===== config.mk =====
export PLATFORM = asap7
export DESIGN_NAME = execute_stage
export DESIGN_NICKNAME = d
export VERILOG_FILES = /design/src/rtl/riscv_pkg.sv /design/src/rtl/alu.sv /design/src/rtl/execute_stage.sv
export SDC_FILE = /design/constraint.sdc
export NUM_CORES = 1
export LEC_CHECK = 0
export ABC_AREA = 1
export BUFFER_PORTS_ARGS = -buffer_cell BUFx2_ASAP7_75t_R
export CELL_PAD_IN_SITES_DETAIL_PLACEMENT = 2
export CELL_PAD_IN_SITES_GLOBAL_PLACEMENT = 2
export CORE_UTILIZATION = 38
export CORNER = TC
export DETAILED_ROUTE_END_ITERATION = 6
export PLACE_DENSITY = 0.91
export SYNTH_ARGS = -nofsm -noshare
export SYNTH_HDL_FRONTEND = slang
export SYNTH_HIERARCHICAL = 1
export SYNTH_MINIMUM_KEEP_SIZE = 0
export SYNTH_SLANG_ARGS = --single-unit
export TNS_END_PERCENT = 50

===== constraint.sdc =====
# times in ps, capacitances in fF
create_clock -name clk -period 1691 [get_ports clk]
set_input_delay 422.75 -clock clk [delete_from_list [all_inputs] [get_ports clk]]
set_output_delay 422.75 -clock clk [all_outputs]
set_load 0.5 [all_outputs]

===== src/rtl/riscv_pkg.sv =====
// Shared definitions for the RV32I pipeline: ALU op codes, forward selects,
// result-source encodings and the EX-stage pipeline register layouts.
package riscv_pkg;
    localparam int XLEN = 32;

    typedef enum logic [3:0] {
        ALU_ADD  = 4'b0000,
        ALU_SUB  = 4'b0001,
        ALU_AND  = 4'b0010,
        ALU_OR   = 4'b0011,
        ALU_SLL  = 4'b0100,
        ALU_SLT  = 4'b0101,
        ALU_SRL  = 4'b0110,
        ALU_SRA  = 4'b0111,
        ALU_XOR  = 4'b1000,
        ALU_SLTU = 4'b1001
    } alu_op_e;

    localparam logic [1:0] FWD_RF  = 2'b00;
    localparam logic [1:0] FWD_WB  = 2'b01;
    localparam logic [1:0] FWD_MEM = 2'b10;

    localparam logic [1:0] RES_ALU = 2'b00;
    localparam logic [1:0] RES_MEM = 2'b01;
    localparam logic [1:0] RES_PC4 = 2'b10;

    typedef struct packed {
        logic            valid;
        logic [XLEN-1:0] rd1;
        logic [XLEN-1:0] rd2;
        logic [XLEN-1:0] imm;
        logic [XLEN-1:0] pc;
        logic [XLEN-1:0] pcplus4;
        logic [4:0]      rs1;
        logic [4:0]      rs2;
        logic [4:0]      rd;
        logic [3:0]      alucontrol;
        logic            alusrc;
        logic            regwrite;
        logic            memwrite;
        logic            branch;
        logic            jump;
        logic            jalr;
        logic [1:0]      resultsrc;
        logic [2:0]      funct3;
    } idex_t;

    typedef struct packed {
        logic [XLEN-1:0] aluresult;
        logic [XLEN-1:0] writedata;
        logic [XLEN-1:0] pcplus4;
        logic [4:0]      rd;
        logic            regwrite;
        logic            memwrite;
        logic [1:0]      resultsrc;
    } exmem_t;

    // Select code 11 is unused by the hazard unit and falls back to the regfile.
    function automatic logic [XLEN-1:0] fwd_mux(input logic [1:0] sel,
                                                input logic [XLEN-1:0] rf,
                                                input logic [XLEN-1:0] wb,
                                                input logic [XLEN-1:0] mem);
        case (sel)
            FWD_WB:  return wb;
            FWD_MEM: return mem;
            default: return rf;
        endcase
    endfunction
endpackage


===== src/rtl/alu.sv =====
// Combinational RV32I ALU driven by the 4-bit alucontrol code from decode.
module alu
    import riscv_pkg::*;
(
    input  logic [XLEN-1:0] srca,
    input  logic [XLEN-1:0] srcb,
    input  logic [3:0]      alucontrol,
    output logic [XLEN-1:0] result,
    output logic            zero
);
    logic [4:0] shamt;
    assign shamt = srcb[4:0];

    always_comb begin
        result = '0;
        case (alucontrol)
            ALU_ADD:  result = srca + srcb;
            ALU_SUB:  result = srca - srcb;
            ALU_AND:  result = srca & srcb;
            ALU_OR:   result = srca | srcb;
            ALU_XOR:  result = srca ^ srcb;
            ALU_SLL:  result = srca << shamt;
            ALU_SRL:  result = srca >> shamt;
            ALU_SRA:  result = $unsigned($signed(srca) >>> shamt);
            ALU_SLT:  result = {{(XLEN-1){1'b0}}, ($signed(srca) < $signed(srcb))};
            ALU_SLTU: result = {{(XLEN-1){1'b0}}, (srca < srcb)};
            default:  result = '0;
        endcase
    end

    assign zero = (result == '0);
endmodule


===== src/rtl/execute_stage.sv =====
// EX stage: ID/EX register, forwarding muxes, ALU, branch/jump resolution
// and the EX/MEM register.
module execute_stage #(
    parameter int XLEN = 32
) (
    input  logic            clk,
    input  logic            rst,
    input  logic            id_valid,
    input  logic [XLEN-1:0] id_rd1,
    input  logic [XLEN-1:0] id_rd2,
    input  logic [XLEN-1:0] id_imm,
    input  logic [XLEN-1:0] id_pc,
    input  logic [XLEN-1:0] id_pcplus4,
    input  logic [4:0]      id_rs1,
    input  logic [4:0]      id_rs2,
    input  logic [4:0]      id_rd,
    input  logic [3:0]      id_alucontrol,
    input  logic            id_alusrc,
    input  logic            id_regwrite,
    input  logic            id_memwrite,
    input  logic            id_branch,
    input  logic            id_jump,
    input  logic            id_jalr,
    input  logic [1:0]      id_resultsrc,
    input  logic [2:0]      id_funct3,
    input  logic            ex_stall,
    input  logic            ex_flush,
    input  logic [1:0]      fwd_a,
    input  logic [1:0]      fwd_b,
    input  logic [XLEN-1:0] mem_aluresult,
    input  logic [XLEN-1:0] wb_result,
    output logic [4:0]      ex_rs1,
    output logic [4:0]      ex_rs2,
    output logic [4:0]      ex_rd,
    output logic            ex_resultsrc0,
    output logic            pc_src,
    output logic [XLEN-1:0] pc_target,
    output logic [XLEN-1:0] m_aluresult,
    output logic [XLEN-1:0] m_writedata,
    output logic [XLEN-1:0] m_pcplus4,
    output logic [4:0]      m_rd,
    output logic            m_regwrite,
    output logic            m_memwrite,
    output logic [1:0]      m_resultsrc
);
    import riscv_pkg::*;

    idex_t  idex_q, idex_d;
    exmem_t exmem_q, exmem_d;

    logic [XLEN-1:0] srca, writedata, srcb, aluresult, jalr_sum;
    logic            zero, taken, issue;

    always_comb begin
        idex_d = idex_q;
        if (ex_flush) begin
            idex_d = '0;
        end else if (!ex_stall) begin
            idex_d.valid      = id_valid;
            idex_d.rd1        = id_rd1;
            idex_d.rd2        = id_rd2;
            idex_d.imm        = id_imm;
            idex_d.pc         = id_pc;
            idex_d.pcplus4    = id_pcplus4;
            idex_d.rs1        = id_rs1;
            idex_d.rs2        = id_rs2;
            idex_d.rd         = id_rd;
            idex_d.alucontrol = id_alucontrol;
            idex_d.alusrc     = id_alusrc;
            idex_d.regwrite   = id_regwrite & id_valid;
            idex_d.memwrite   = id_memwrite & id_valid;
            idex_d.branch     = id_branch & id_valid;
            idex_d.jump       = id_jump & id_valid;
            idex_d.jalr       = id_jalr & id_valid;
            idex_d.resultsrc  = id_resultsrc & {2{id_valid}};
            idex_d.funct3     = id_funct3;
        end
    end

    assign srca      = fwd_mux(fwd_a, idex_q.rd1, wb_result, mem_aluresult);
    assign writedata = fwd_mux(fwd_b, idex_q.rd2, wb_result, mem_aluresult);
    assign srcb      = idex_q.alusrc ? idex_q.imm : writedata;

    alu u_alu (
        .srca       (srca),
        .srcb       (srcb),
        .alucontrol (idex_q.alucontrol),
        .result     (aluresult),
        .zero       (zero)
    );

    // funct3[0] distinguishes BEQ from BNE; the ALU performs SUB for both.
    assign taken     = idex_q.branch & (idex_q.funct3[0] ? ~zero : zero);
    assign pc_src    = idex_q.valid & ~ex_stall & (idex_q.jump | taken);
    assign jalr_sum  = srca + idex_q.imm;
    assign pc_target = idex_q.jalr ? {jalr_sum[XLEN-1:1], 1'b0} : (idex_q.pc + idex_q.imm);

    // A stalled instruction stays in ID/EX, so only its final cycle may issue.
    assign issue = idex_q.valid & ~ex_stall;

    always_comb begin
        exmem_d           = '0;
        exmem_d.aluresult = aluresult;
        exmem_d.writedata = writedata;
        exmem_d.pcplus4   = idex_q.pcplus4;
        exmem_d.rd        = idex_q.rd;
        exmem_d.regwrite  = idex_q.regwrite & issue;
        exmem_d.memwrite  = idex_q.memwrite & issue;
        exmem_d.resultsrc = idex_q.resultsrc & {2{issue}};
    end

    always_ff @(posedge clk) begin
        if (rst) begin
            idex_q  <= '0;
            exmem_q <= '0;
        end else begin
            idex_q  <= idex_d;
            exmem_q <= exmem_d;
        end
    end

    logic unused_funct3;
    assign unused_funct3 = ^idex_q.funct3[2:1];

    assign ex_rs1        = idex_q.rs1;
    assign ex_rs2        = idex_q.rs2;
    assign ex_rd         = idex_q.rd;
    assign ex_resultsrc0 = idex_q.resultsrc[0];
    assign m_aluresult   = exmem_q.aluresult;
    assign m_writedata   = exmem_q.writedata;
    assign m_pcplus4     = exmem_q.pcplus4;
    assign m_rd          = exmem_q.rd;
    assign m_regwrite    = exmem_q.regwrite;
    assign m_memwrite    = exmem_q.memwrite;
    assign m_resultsrc   = exmem_q.resultsrc;
endmodule


===== asap7_excerpts/config.mk =====
# Some lines of asap7/config.mk
# A value set with ?= is a default, which the design's own settings replace.
export DONT_USE_CELLS          = *x1p*_ASAP7* *xp*_ASAP7*
export DONT_USE_CELLS          += SDF* ICG*
export MIN_ROUTING_LAYER       ?= M2
export MIN_CLK_ROUTING_LAYER   ?= M4
export MAX_ROUTING_LAYER       ?= M7

===== asap7_excerpts/tech.lef =====
# Some lines of asap7/lef/asap7_tech_1x_201209.lef
LAYER M2
  TYPE ROUTING ;
  DIRECTION HORIZONTAL ;
  WIDTH 0.018 ;
  PITCH 0.045 0.036 ;
END M2
LAYER M3
  TYPE ROUTING ;
  DIRECTION VERTICAL ;
  PITCH 0.036 ;
  WIDTH 0.018 ;
END M3
LAYER M4
  TYPE ROUTING ;
  DIRECTION HORIZONTAL ;
  PITCH 0.048 ;
  WIDTH 0.024 ;
END M4
LAYER M5
  TYPE ROUTING ;
  DIRECTION VERTICAL ;
  PITCH 0.048 ;
  WIDTH 0.024 ;
END M5
LAYER M6
  TYPE ROUTING ;
  DIRECTION HORIZONTAL ;
  PITCH 0.064 ;
  WIDTH 0.032 ;
END M6
LAYER M7
  TYPE ROUTING ;
  DIRECTION VERTICAL ;
  PITCH 0.064 ;
  WIDTH 0.032 ;
  TYPE ROUTING ;
  DIRECTION VERTICAL ;
END M7
# Some lines of asap7/lef/asap7sc7p5t_28_R_1x_220121a.lef
SITE asap7sc7p5t
  CLASS CORE ;
  SIZE 0.054 BY 0.270 ;
END asap7sc7p5t

===== asap7_excerpts/setRC.tcl =====
# Some lines of asap7/setRC.tcl
# Resistance in kohm and capacitance in fF, per um of wire. Final timing uses extracted values instead.
set_layer_rc -layer M2 -resistance 4.62311E-02 -capacitance 1.84542E-01
set_layer_rc -layer M3 -resistance 3.63251E-02 -capacitance 1.53955E-01
set_layer_rc -layer M4 -resistance 2.03083E-02 -capacitance 1.89434E-01
set_layer_rc -layer M5 -resistance 1.93005E-02 -capacitance 1.71593E-01
set_layer_rc -layer M6 -resistance 1.18619E-02 -capacitance 1.76146E-01
set_layer_rc -layer M7 -resistance 1.25311E-02 -capacitance 1.47030E-01
set_wire_rc -signal -resistance 3.23151E-02 -capacitance 1.73323E-01
set_wire_rc -clock -resistance 5.13971E-02 -capacitance 1.44549E-01

===== asap7_excerpts/cells.lib =====
/* Parts of the Liberty data used for synthesis and timing (excerpt, values as in the source).
   Cells: for some kinds of gate, the type with the most total area after synthesis (run 1). It also
   covers part of the worst setup path after synthesis (run 1). Delay tables are given for some arcs
   of that path. Units and nominal conditions, the same in each file, are given once. Other cells,
   attributes and tables are omitted. */
/* asap7/lib/NLDM/asap7sc7p5t_AO_RVT_TT_nldm_211120.lib.gz */
library (asap7sc7p5t_AO_RVT_TT_nldm_211120) {
  delay_model : table_lookup;
  capacitive_load_unit (1,ff);
  leakage_power_unit : "1pW";
  time_unit : "1ps";
  voltage_unit : "1V";
  nom_temperature : 25;
  nom_voltage : 0.7;
  operating_conditions (PVT_0P7V_25C) {
    process : 1;
    temperature : 25;
    voltage : 0.7;
  }
  lu_table_template (delay_template_7x7_x1) {
    variable_1 : input_net_transition;
    variable_2 : total_output_net_capacitance;
  }
  cell (AOI21x1_ASAP7_75t_R) {
    area : 0.11664;
    pin (Y) {
      direction : output;
      function : "(!A1 * !B) + (!A2 * !B)";
      timing () {
        related_pin : "A2";
        timing_sense : negative_unate;
        timing_type : combinational;
        cell_rise (delay_template_7x7_x1) {
          index_1 ("5, 10, 20, 40, 80, 160, 320");
          index_2 ("0.36, 0.72, 1.44, 2.88, 5.76, 11.52, 23.04");
          values ( \
            "8.81627, 10.2534, 13.0825, 18.6841, 29.846, 52.1161, 96.6249", \
            "10.205, 11.6247, 14.4887, 20.0967, 31.2791, 53.5571, 98.0454", \
            "12.4691, 14.1163, 17.1697, 22.8172, 33.9947, 56.2696, 100.784", \
            "15.6743, 17.6764, 21.3561, 27.8388, 39.3208, 61.6117, 106.311", \
            "20.0445, 22.7222, 27.3163, 35.4464, 48.9634, 72.4076, 117.14", \
            "26.1347, 29.6034, 35.6474, 46.218, 63.007, 91.2883, 138.723", \
            "35.3782, 39.8761, 47.9934, 61.3944, 83.2175, 118.549, 175.997" \
          );
        }
      }
    }
    pin (A1) {
      direction : input;
      capacitance : 1.11252;
    }
    pin (A2) {
      direction : input;
      capacitance : 0.963289;
    }
    pin (B) {
      direction : input;
      capacitance : 1.13437;
    }
  }
}
/* asap7/lib/NLDM/asap7sc7p5t_INVBUF_RVT_TT_nldm_220122.lib.gz */
library (asap7sc7p5t_INVBUF_RVT_TT_nldm_211120) {
  lu_table_template (delay_template_7x7_x1) {
    variable_1 : input_net_transition;
    variable_2 : total_output_net_capacitance;
  }
  cell (INVx1_ASAP7_75t_R) {
    area : 0.04374;
    pin (Y) {
      direction : output;
      function : "!A";
      timing () {
        related_pin : "A";
        timing_sense : negative_unate;
        timing_type : combinational;
        cell_fall (delay_template_7x7_x1) {
          index_1 ("5, 10, 20, 40, 80, 160, 320");
          index_2 ("0.72, 1.44, 2.88, 5.76, 11.52, 23.04, 46.08");
          values ( \
            "6.00518, 8.39622, 13.0781, 22.4237, 41.1426, 78.379, 153.031", \
            "7.71302, 10.1596, 14.8368, 24.1492, 42.761, 80.0613, 154.617", \
            "10.1061, 13.3743, 18.4017, 27.697, 46.399, 83.5346, 158.105", \
            "13.269, 17.8226, 24.5832, 35.049, 53.655, 90.7296, 165.181", \
            "17.3575, 23.7179, 33.1966, 47.1425, 68.0362, 105.158, 179.514", \
            "22.5185, 31.2389, 44.3655, 63.7283, 92.1292, 134.491, 208.906", \
            "28.6074, 40.4989, 58.5851, 85.3283, 124.678, 182.428, 267.697" \
          );
        }
      }
    }
    pin (A) {
      direction : input;
      capacitance : 0.619928;
    }
  }
}
/* asap7/lib/NLDM/asap7sc7p5t_OA_RVT_TT_nldm_211120.lib.gz */
library (asap7sc7p5t_OA_RVT_TT_nldm_211120) {
  cell (OAI21x1_ASAP7_75t_R) {
    area : 0.11664;
    leakage_power () {
      value : 140.085;
    }
    pin (Y) {
      direction : output;
      function : "(!A1 * !A2) + (!B)";
    }
    pin (A1) {
      direction : input;
      capacitance : 1.1124;
    }
    pin (A2) {
      direction : input;
      capacitance : 0.952497;
    }
    pin (B) {
      direction : input;
      capacitance : 1.25069;
    }
  }
}
/* asap7/lib/NLDM/asap7sc7p5t_SEQ_RVT_TT_nldm_220123.lib */
library (asap7sc7p5t_SEQ_RVT_TT_nldm_220123) {
  cell (DFFHQNx1_ASAP7_75t_R) {
    area : 0.2916;
    leakage_power () {
      value : 229.737;
    }
    pin (QN) {
      direction : output;
      function : "IQN";
    }
    pin (CLK) {
      direction : input;
      capacitance : 0.474736;
    }
    pin (D) {
      direction : input;
      capacitance : 0.558822;
    }
    ff (IQN,IQNN) {
      clocked_on : "CLK";
      next_state : "!D";
    }
  }
}
/* asap7/lib/NLDM/asap7sc7p5t_SIMPLE_RVT_TT_nldm_211120.lib.gz */
library (asap7sc7p5t_SIMPLE_RVT_TT_nldm_211120) {
  lu_table_template (delay_template_7x7_x1) {
    variable_1 : input_net_transition;
    variable_2 : total_output_net_capacitance;
  }
  cell (NAND2x1_ASAP7_75t_R) {
    area : 0.08748;
    leakage_power () {
      value : 91.2355;
    }
    pin (Y) {
      direction : output;
      function : "(!A) + (!B)";
    }
    pin (A) {
      direction : input;
      capacitance : 0.990183;
    }
    pin (B) {
      direction : input;
      capacitance : 0.990331;
    }
  }
  cell (NOR2x1_ASAP7_75t_R) {
    area : 0.08748;
    pin (Y) {
      direction : output;
      function : "(!A * !B)";
      timing () {
        related_pin : "B";
        timing_sense : negative_unate;
        timing_type : combinational;
        cell_fall (delay_template_7x7_x1) {
          index_1 ("5, 10, 20, 40, 80, 160, 320");
          index_2 ("0.72, 1.44, 2.88, 5.76, 11.52, 23.04, 46.08");
          values ( \
            "7.43746, 9.9339, 14.7059, 24.0768, 42.7838, 80.1094, 154.764", \
            "9.06089, 11.5417, 16.4448, 25.7787, 44.5342, 81.8424, 156.466", \
            "11.6821, 14.8341, 19.867, 29.299, 48.0189, 85.2409, 159.968", \
            "15.2783, 19.5744, 26.2043, 36.3938, 55.0684, 92.5107, 166.811", \
            "20.1884, 25.9605, 35.1044, 48.7026, 69.7167, 107.044, 181.205", \
            "26.9752, 34.8514, 47.2917, 66.0905, 94.0984, 135.964, 210.14", \
            "36.3657, 47.0843, 63.6853, 89.4632, 127.108, 184.665, 268.804" \
          );
        }
      }
    }
    pin (A) {
      direction : input;
      capacitance : 1.00136;
    }
    pin (B) {
      direction : input;
      capacitance : 1.01718;
    }
  }
}

## The excerpt's cells in the synthesized netlist (run 1)

Instances and area:

| library cell | number | total area (um^2) |
|---|---|---|
| DFFHQNx1 | 294 | 85.730 |
| OAI21x1 | 466 | 54.354 |
| NAND2x1 | 606 | 53.013 |
| AOI21x1 | 435 | 50.738 |
| NOR2x1 | 530 | 46.364 |
| INVx1 | 609 | 26.638 |
| other types (40) | 1545 | 171.665 |
| total | 4485 | 488.503 |

## Slew, load and delay along the worst setup path after synthesis (run 1)

OpenSTA, ideal clock, no wires.

- Path type: input port to output port
- Input arrival: 422.8 ps

Arcs:

| library cell | pins | edges | input slew (ps) | fanout | output load (fF) | cell delay (ps) | arrival at the output (ps) |
|---|---|---|---|---|---|---|---|
| BUFx6f | A -> Y | fall -> fall | 0.0 | 8 | 10.29 | 19.2 | 442.0 |
| XOR2x2 | A -> Y | fall -> rise | 16.4 | 6 | 7.61 | 50.0 | 492.0 |
| BUFx12f | A -> Y | rise -> rise | 38.7 | 10 | 18.73 | 30.3 | 522.2 |
| BUFx12f | A -> Y | rise -> rise | 20.5 | 10 | 13.91 | 23.8 | 546.0 |
| NOR2x1 | B -> Y | rise -> fall | 16.0 | 1 | 1.00 | 11.8 | 557.8 |
| NOR2x1 | A -> Y | fall -> rise | 16.9 | 3 | 2.83 | 21.4 | 579.2 |
| INVx1 | A -> Y | rise -> fall | 30.9 | 3 | 4.36 | 26.9 | 606.0 |
| BUFx2 | A -> Y | fall -> fall | 34.5 | 8 | 6.98 | 38.9 | 645.0 |
| NAND2x1 | A -> Y | fall -> rise | 28.0 | 2 | 1.51 | 21.7 | 666.7 |
| AND2x2 | B -> Y | rise -> rise | 24.0 | 1 | 1.10 | 24.3 | 690.9 |
| AOI21x1 | A1 -> Y | rise -> fall | 10.8 | 4 | 3.59 | 18.2 | 709.1 |
| AOI21x1 | A2 -> Y | fall -> rise | 28.6 | 4 | 3.54 | 27.6 | 736.6 |
| (+9 left out) | n/a | n/a | n/a | n/a | n/a | n/a | n/a |
| NOR2x1 | A -> Y | rise -> fall | 23.4 | 1 | 0.95 | 15.4 | 923.2 |
| NAND2x1 | A -> Y | fall -> rise | 15.2 | 1 | 0.96 | 15.0 | 938.3 |
| NOR2x1 | A -> Y | rise -> fall | 16.6 | 1 | 1.25 | 14.6 | 952.8 |
| OAI21x1 | B -> Y | fall -> rise | 15.5 | 2 | 1.45 | 10.9 | 963.7 |
| NOR2x1 | A -> Y | rise -> fall | 21.1 | 1 | 0.99 | 15.0 | 978.7 |
| NAND2x1 | B -> Y | fall -> rise | 14.9 | 1 | 1.86 | 16.7 | 995.4 |
| NOR2x2 | A -> Y | rise -> fall | 24.9 | 1 | 2.48 | 16.9 | 1012.3 |
| NAND3x2 | B -> Y | fall -> rise | 17.3 | 1 | 2.66 | 19.4 | 1031.7 |
| NOR3x2 | A -> Y | rise -> fall | 26.5 | 1 | 0.96 | 13.5 | 1045.3 |
| XOR2x2 | B -> Y | fall -> rise | 17.5 | 1 | 1.02 | 35.8 | 1081.0 |
| NOR2x1 | B -> Y | rise -> fall | 11.0 | 1 | 0.55 | 8.7 | 1089.8 |
| OA21x2 | A1 -> Y | fall -> fall | 13.5 | 1 | 0.50 | 23.7 | 1113.5 |

- Arrival: 1113.5 ps
- Required time: 1268.2 ps
- Path slack: 154.8 ps

==> results of run 1 <==
## routing by layer
| layer | wire length, µm | part of all wire, % | vias up | track usage (%) |
|---|---|---|---|---|
| M1 | - | - | 14994 | - |
| M2 | 6100 | 35 | 23130 | 30.4 |
| M3 | 8700 | 50 | 2480 | 29.4 |
| M4 | 1850 | 11 | 400 | 3.57 |
| M5 | 776 | 4.5 | 8 | 3.42 |
| M6 | 3 | 0.017 | 0 | 0 |
| M7 | 0 | 0 | - | 0 |
## cells in the final DEF, fill, tap and decap left out, drive strengths merged, types with 17 or more instances in the layout
master  Yosys  layout
AND2      212     212
OR2        20      20
AO21      157     157
INV       652     654
NAND3      77      77
NOR2      579     579
OA211      99      99
DFFHQN    294     294
XOR2       98      98
AOI21     435     435
XNOR2      28      29
BUF       270     541
OAI21     466     466
AOI22      17      17
AO221      35      35
NOR3       63      63
OA21      208     208
NAND2     633     633
AND3       67      67
OAI22      26      26
## kinds of logic (layout without fill, tap and decap cells)
logic type | count (synthesis) | count (layout) | share of synthesized area, %
AO/OA/AOI/OAI | 1468 | 1468 | 34.1
XOR/XNOR | 126 | 127 | 4.14
adder cells (fa/ha/maj) | 7 | 7 | 0.263
buffers and inverters | 922 | 1197 | 11.0
flip-flops | 294 | 294 | 17.5
AND/OR/NAND/NOR | 1668 | 1668 | 33.0
## power by group through the flow
stage | logic (mW) | registers [mW] | clock network [mW]
final | 0.388 | 0.229 | 0.166
after global routing | 0.400 | 0.229 | 0.173
after CTS | 0.376 | 0.229 | 0.167
after detailed placement | 0.375 | 0.236 | 0
after global placement | 0.368 | 0.236 | 0
after floorplan | 0.310 | 0.232 | 0
## synth_stat cells, types with 31 or more instances
master and instances:
OA21x2 208, BUFx3 40, BUFx2 174, AO21x1 157, AOI21x1 435, AO221x1 35
AND2x2 210, INVx2 31, INVx1 609, XOR2x2 98, DFFHQNx1 294, OA211x2 99
NOR2x2 49, NOR2x1 530, OAI21x1 466, NAND3x1 76, NOR3x1 61, NAND2x1 606
AND3x1 67
## worst min path at each step
stage                          endpoint  cells past startpoint
2_1_floorplan        m_rd[0]$_SDFF_PP0_                      1
3_3_place_gp         m_rd[1]$_SDFF_PP0_                      1
3_5_place_dp         m_rd[4]$_SDFF_PP0_                      1
4_1_cts        m_pcplus4[15]$_SDFF_PP0_                      1
5_1_grt        m_pcplus4[31]$_SDFF_PP0_                      1
6_report       m_pcplus4[31]$_SDFF_PP0_                      1
## area by class of cell
| type | count | area, µm² |
|---|---|---|
| Fill cell | 8279 | 753 |
| Clock buffer | 28 | 6.77 |
| Inverter | 652 | 29.6 |
| Sequential cell | 294 | 85.7 |
| Tap cell | 331 | 9.65 |
| Multi-Input combinational cell | 3270 | 350 |
| Clock inverter | 4 | 1.06 |
| Timing Repair Buffer | 513 | 39.9 |
## state kept, by name, indices dropped and copies added (netlist names)
name and flops:
idex_q 141, exmem_d 32, m_aluresult 32, m_pcplus4 32, m_writedata 32, ex_rd 5, ex_rs1 5, ex_rs2 5
m_rd 5, m_resultsrc 2, ex_resultsrc0 1, m_memwrite 1, m_regwrite 1
## per-stage QoR
step	setup TNS [ps]	hold slack, ps
after detailed placement	0	54.5
after global routing	-5.14	50.8
after CTS	0	45.4
after floorplan	0	53.0
final	0	49.5
after global placement	0	53.8
## repair_timing
| item | CTS | global route |
|---|---|---|
| resized for setup | 0 | 13 |
| hold buffers | 0 | 0 |
| endpoints found under the setup margin | 0 | 1 |
| setup buffers | 0 | 26 |
==> results.toml, run 1 <==
[global_routing]
overflow = 0
grt_pass1_vias = 38219
grt_max_degree = 109
grt_pass1_wl_mm = 24.1
grt_util_all_layers_pct = 13.8

[worst_setup_path]
startpoint_type = "input pin"
critPathBufInv = 6
cp.arrival_ps = 1244
slowest_stage = "XOR2x2"
r2r_end = "m_aluresult[31]$_SDFF_PP0_"
endpoint = "pc_src"
worst-path-stages = 33
cpPeakStageDelay_ps = 59
reg2reg_depth = 20
cp_top_family = "simple AND/OR/NAND/NOR gates"
rrSetupSlack_ps = 982
crit_type = "in2out"
endpoint_kind = "primary output"
crit_top_cell = "NOR2x1"
path_max_fanout = 33
setup.worst_path.start = "fwd_b[0]"
worstPathRequired_ps = 1268
r2r-start = "idex_q[10]$_SDFFE_PP0N_"

[clocking]
cts_buffers = 18
cts.htree.levels = 1
clk_path_buf_depth = 3
cts.sinks = 294
clk_latency_ps = 102
clk_pin_slew_worst_paths_ps = 20
root_buffer = "BUFx8"
cts_tree = "built"

[power_and_ir_drop]
power_density_mw_per_mm2 = 1500
switching_share_pct = 43.6
p_sw_mw = 0.341
pwr-share-comb_pct = 49.6
p_leak_nw = 450
ir_drop_v = 0.000857
power.total_mw = 0.783
p_int_mw = 0.441
p_seq_share_pct = 29.3
clockPowerShare_pct = 21.2

[route]
drc = 0
route.vias.total = 41012
antenna_left = 0
wl_mm = 17.4
first_iter_violations = 618
vias_per_cell = 8.05
firstDrtPassIters = 4
wl_per_cell_um = 3.42

[logic_synthesis]
synth_area_um2 = 489
syn-mean-instance-area_um2 = 0.109
synth_seq_area_share_pct = 17.5
async_reset_ff_share_pct = 0
synthFlopType = "DFFHQNx1"
synthTopCellsByArea = "DFFHQNx1 (18%), OAI21x1 (11%), NAND2x1 (11%), AOI21x1 (10%), NOR2x1 (9.5%)"
ys_ff_latch = 294
synth_top_cell_by_area = "DFFHQNx1"
yosysWarnings = 33
synth_top_area_share_pct = 17.5
synth_cells = 4485
syn-num-nets = 4753
ys_types = 46

[run]
drv_cap = 0

[sta]
layout_setup_ws_ps = 24.5
final.period_utilization_pct = 98.6
slew_violations = 0
fin_worst_skew_ps = 13.9
max_freq_ghz = 0.600
finalCriticalPeriod_ps = 1667
finalHoldViolCount = 0
tightest_slew_ps = 303
finalSetupViolations = 0
slew_headroom_pct = 5.20

[min_path]
min_path_type = "reg2reg"
holdCritStartpoint = "exmem_d[40]$_SDFFE_PP0N_"

[place]
gp_congestion = 0.637
port_buffers = 414
numPlacedInstances = 5033
hpwl_mm = 14.4
place_area_um2 = 512
place_ws_ps = 20.2

[layout]
synthToLayoutAreaGrowth_pct = 6.97
drive_gt1_share_pct = 28.5
final_area_um2 = 523
fin_nets = 5017
insertedDiodeCount = 0
fin_util_pct = 41.0
final_cell_count_no_fill = 5092

[die]
die_area_mm2 = 0.00143
pin_count = 417
initial_utilization_pct = 38.3
die_height_um = 37.9
core.rowCount = 132
core_area_mm2 = 0.00128
die_x_um = 37.9

[outcome]
status = "complete, no violations"
No activity file was read; power rests on OpenSTA's default activity.
==> inputs of run 2 (changes only) <==
--- a/config.mk
+++ b/config.mk
@@ -12,7 +12,7 @@
 export CORE_UTILIZATION = 38
 export CORNER = TC
 export DETAILED_ROUTE_END_ITERATION = 6
-export PLACE_DENSITY = 0.91
+export PLACE_DENSITY_LB_ADDON = 0.2
 export SYNTH_ARGS = -nofsm -noshare
 export SYNTH_HDL_FRONTEND = slang
 export SYNTH_HIERARCHICAL = 1
==> constraint.sdc (replaced) <==
# times in ps, capacitances in fF
create_clock -name clk -period 1691 [get_ports clk]
set_input_delay 422.75 -clock clk [delete_from_list [all_inputs] [get_ports clk]]
set_output_delay 422.75 -clock clk [all_outputs]
set_load 1 [all_outputs]
==> run 2 against run 1 <==
- first-iteration DRC count rose by 7.3%
- non-clock buffer count increased by 24
- routed wire length fell by 0.58%
- utilization increased by 0.26 points
- critical path depth unchanged
- register-to-register slack got worse by 21 ps
- critical endpoint unchanged
- largest power group unchanged
- highest routed layer is now M5
==> results.toml, run 2 (synthesized netlist as in run 1, its figures left out) <==
[power_and_ir_drop]
pwr-share-comb_pct = 48.9
ir_drop_v = 0.000711
p_seq_share_pct = 29.0
switching_share_pct = 43.2
p_leak_nw = 455
p_sw_mw = 0.342
power_density_mw_per_mm2 = 1510
p_int_mw = 0.450
clockPowerShare_pct = 22.1

[outcome]
status = "complete, no violations"

[global_routing]
grt_pass1_vias = 37350
grt_pass1_wl_mm = 24.2
overflow = 0
grt_max_degree = 116
grt_util_all_layers_pct = 14.1

[route]
firstDrtPassIters = 4
vias_per_cell = 7.87
wl_per_cell_um = 3.38
first_iter_violations = 663
route.vias.total = 40287
antenna_left = 0
wl_mm = 17.3
drc = 0

[worst_setup_path]
cp.arrival_ps = 1243
slowest_stage = "XNOR2x2"
crit_top_cell = "NOR2x1"
endpoint_kind = "primary output"
startpoint_type = "input pin"
crit_type = "in2out"
path_max_fanout = 23
cpPeakStageDelay_ps = 61
worstPathRequired_ps = 1268

[sta]
slew_headroom_pct = 8.59
max_freq_ghz = 0.600
finalSetupViolations = 0
slew_violations = 0
tightest_slew_ps = 293
fin_worst_skew_ps = 13.7
grt_setup_unrepaired = "false"
final.period_utilization_pct = 98.5
fin_tns_setup_ps = 0
finalCriticalPeriod_ps = 1666
hold_ws_ps = 49.0
finalHoldViolCount = 0

[die]
die_x_um = 37.9
die_area_mm2 = 0.00143
core.rowCount = 132
core_area_mm2 = 0.00128
die_height_um = 37.9
initial_utilization_pct = 38.3
pin_count = 417

[layout]
multi_input_area_um2 = 350
fin_util_pct = 41.2
seq_area_um2 = 85.8
final_area_um2 = 526
fin_nets = 5043
final_cell_count_no_fill = 5120
n_fill_cell = 8681
top_register = "idex_q"
largest_reg_flops = 141
drive_gt1_share_pct = 28.8
synthToLayoutAreaGrowth_pct = 7.65
insertedDiodeCount = 0
layout_common_cells = "INVx1 (605), NAND2x1 (605), NOR2x1 (527)"

[place]
port_buffers = 414
gp_congestion = 0.631
numPlacedInstances = 5050
place_area_um2 = 514
hpwl_mm = 14.8

[clocking]
cts_hold_buffers = 0
cts_tree = "built"
clk_path_buf_depth = 3
cts_buffers = 20
clk_pin_slew_worst_paths_ps = 17
clk_latency_ps = 104
root_buffer = "BUFx8"
cts.htree.levels = 1
cts.sinks = 294

[run]
drv_cap = 0

[min_path]
min_path_type = "reg2reg"
## run 2: changes by cell type in the layout (fill, tap and decap cells not counted), moves of 3 or more
cell	delta
AO21x1	+4
AO21x2	-4
BUFx3	+21
INVx2	-3
INVx3	+4
## run 2: repair_timing
item,4_1_cts,5_1_grt
resized for setup,0,7
endpoints found under the setup margin,0,1
setup buffers,0,32
## run 2: path summary, 6_finish.rpt
check | startpoint | end | slack [ps] | depth (start not counted)
hold reg to reg | exmem_d[20]$_SDFFE_PP0N_ | m_pcplus4[11]$_SDFF_PP0_ | 49 | 1
setup reg to reg | idex_q[10]$_SDFFE_PP0N_ | m_aluresult[0]$_SDFF_PP0_ | 961 | 22
hold / removal | exmem_d[20]$_SDFFE_PP0N_ | m_pcplus4[11]$_SDFF_PP0_ | 49 | 1
setup / recovery | fwd_b[0] | pc_src | 25 | 33
## run 2: power by group through the flow
stage | combinational (mW) | sequential (mW) | clock [mW]
2_1_floorplan | 0.312 | 0.232 | 0
3_3_place_gp | 0.377 | 0.236 | 0
3_5_place_dp | 0.380 | 0.237 | 0
4_1_cts | 0.381 | 0.230 | 0.178
5_1_grt | 0.402 | 0.230 | 0.185
6_report | 0.387 | 0.230 | 0.175
## run 2: cell type report
cell class / count / share of cell area [%]
multi-input cells: 3270 / 66.5
flip-flops and latches: 294 / 16.3
repair buffers: 537 / 8.10
inverters: 652 / 5.63
well taps: 331 / 1.84
clock buffers: 30 / 1.40
clock inverters: 6 / 0.222
## run 2: per-stage QoR
step | setup WS [ps] | power [mW]
after floorplan | 154 | 0.544
after global placement | 9.21 | 0.614
after detailed placement | 4.16 | 0.617
after CTS | 3.11 | 0.789
after global routing | 0.606 | 0.817
final | 25.4 | 0.793
## run 2: per-layer routing
| layer | share of wire, % | vias up | wire [µm] | global-route usage, % |
|---|---|---|---|---|
| M3 | 49 | 2036 | 8490 | 29.5 |
| M4 | 7.8 | 381 | 1360 | 3.14 |
| M2 | 39 | 22826 | 6710 | 32.0 |
| M5 | 4.4 | 0 | 765 | 3.75 |
| M6 | 0 | 0 | 0 | 0 |
| M1 | - | 15044 | - | - |
| M7 | 0 | - | 0 | 0 |
## run 2: worst max-delay path, delay by kind of cell
kind | cells | cell delay, ps
buf+inv | 6 | 133
xor+xnor | 2 | 107
fa+ha+maj | 1 | 24
compound gates | 9 | 225
simple gates | 15 | 311
==> inputs of run 3 (changes only) <==
--- a/config.mk
+++ b/config.mk
@@ -11,6 +11,7 @@
 export CELL_PAD_IN_SITES_GLOBAL_PLACEMENT = 2
 export CORE_UTILIZATION = 38
 export CORNER = TC
+export CTS_BUF_LIST = BUFx8_ASAP7_75t_R BUFx16f_ASAP7_75t_R
 export DETAILED_ROUTE_END_ITERATION = 6
 export PLACE_DENSITY_LB_ADDON = 0.2
 export SYNTH_ARGS = -nofsm -noshare
==> run 3 against run 2 <==
- the run now ends with max-slew violations unresolved
- first-iteration DRC count down 3.3%
- via count is 0.17% lower
- utilization down 0.073 points
- critical path type unchanged
- largest cell class unchanged
- largest power group unchanged
==> results.toml, run 3 (synthesized netlist as in run 1, its figures left out) <==
[worst_setup_path]
r2r_end = "m_aluresult[0]$_SDFF_PP0_"
cp.arrival_ps = 1243
cpPeakStageDelay_ps = 52
path_max_fanout = 18
r2r-start = "idex_q[10]$_SDFFE_PP0N_"
critPathBufInv = 7
endpoint_kind = "primary output"
worstPathRequired_ps = 1268
crit_top_cell = "NOR2x1"
startpoint_type = "input pin"
slowest_stage = "XOR2x2"
reg2reg_depth = 22
crit_type = "in2out"
rrSetupSlack_ps = 960
cp_top_family = "simple AND/OR/NAND/NOR gates"

[place]
numPlacedInstances = 5050
hpwl_mm = 14.8
gp_congestion = 0.631
port_buffers = 414

[sta]
tightest_slew_ps = 322
finalHoldViolCount = 0
finalSetupViolations = 0
max_freq_ghz = 0.600
hold_ws_ps = 49.3
slew_violations = 7
finalCriticalPeriod_ps = 1666
final.period_utilization_pct = 98.5
slew_headroom_pct = -0.535
grt_setup_unrepaired = "false"
fin_tns_setup_ps = 0
fin_worst_skew_ps = 14.2

[outcome]
violations = "max-slew violations"
status = "finished with violations"

[layout]
fin_nets = 5042
n_fill_cell = 8686
final_cell_count_no_fill = 5119
layout_common_cells = "INVx1 (608), NAND2x1 (605), NOR2x1 (527)"
synthToLayoutAreaGrowth_pct = 7.46
drive_gt1_share_pct = 28.7
final_common_cell = "INVx1"
insertedDiodeCount = 0
seq_area_um2 = 85.8
top_register = "idex_q"
multi_input_area_um2 = 350
fin_util_pct = 41.1
largest_reg_flops = 141

[clocking]
cts.htree.levels = 1
cts_buffers = 20
root_buffer = "BUFx8"
clk_latency_ps = 104
cts_hold_buffers = 0
clk_pin_slew_worst_paths_ps = 17
cts.sinks = 294
cts_tree = "built"
clk_path_buf_depth = 3

[global_routing]
overflow = 0
grt_max_degree = 116
grt_pass1_vias = 37334
grt_pass1_wl_mm = 24.2
grt_util_all_layers_pct = 14.1

[die]
core_area_mm2 = 0.00128
initial_utilization_pct = 38.3
die_area_mm2 = 0.00143
die_x_um = 37.9
pin_count = 417
die_height_um = 37.9
core.rowCount = 132

[route]
route.vias.total = 40217
wl_per_cell_um = 3.39
first_iter_violations = 641
wl_mm = 17.4
vias_per_cell = 7.86
drc = 0
firstDrtPassIters = 4
antenna_left = 0

[min_path]
min_path_type = "reg2reg"
holdCritStartpoint = "exmem_d[30]$_SDFFE_PP0N_"
hold_depth = 1
hold_path_end = "m_pcplus4[21]$_SDFF_PP0_"

[power_and_ir_drop]
p_leak_nw = 453
ir_drop_v = 0.000707
power.total_mw = 0.785
power_density_mw_per_mm2 = 1490

[run]
drv_cap = 0
-- run 3: cell types whose count changed in the layout (fill, tap and decap cells not counted), sizes merged --
cell  previous run  this run
INV            656       663
BUF            567       559
-- run 3: layout make-up --
class,count,share of cell area (%)
multi-input combinational,3270,66.6
sequential,294,16.3
timing repair buffer,536,8.03
inverter,652,5.64
tap,331,1.84
clock buffer,23,1.24
clock inverter,13,0.292
-- run 3: worst register-to-register path: cells and delay by family, from the launching register on --
kind,cells,stage delay (ps)
AO/OA/AOI/OAI,6,137
XOR/XNOR,1,60
adder cells (fa/ha/maj),1,25
buffers and inverters,3,114
flip-flops,1,112
AND/OR/NAND/NOR,11,268
-- run 3: power by group --
group          switching (mW)  internal (mW)  leakage (nW)
Sequential            0.00907          0.221          65.7
Combinational           0.251          0.137           376
Clock                  0.0826         0.0846          11.4
-- run 3: layer usage --
layer	global-route usage, %	wire length [µm]	vias to the layer above
M1	-	-	15042
M3	29.4	8500	1909
M4	3.07	1320	370
M7	0	0	-
M5	3.82	770	0
M6	0	0	0
M2	32.1	6770	22896
-- run 3: worst max path at each step --
stage / from / endpoint / slack, ps / depth (start not counted)
global route: fwd_b[0] / pc_src / 0.7 / 33
global placement: fwd_b[0] / pc_src / 9 / 32
floorplan: fwd_a[0] / pc_src / 154 / 33
finish: fwd_a[0] / pc_src / 25 / 34
CTS: fwd_b[0] / pc_src / 3 / 32
detailed placement: fwd_b[0] / pc_src / 4 / 32
-- run 3: what timing repair did --
item	4_1_cts	5_1_grt
endpoints found under the setup margin	0	1
endpoints found under the hold margin	0	0
resized for setup	0	7
setup buffers	0	32
-- run 3: metrics by stage --
stage / cell area (µm²) / setup slack, ps
finish: 525 / 25.2
global route: 525 / 0.688
CTS: 522 / 3.11
detailed placement: 514 / 4.16
global placement: 514 / 9.21
floorplan: 489 / 154
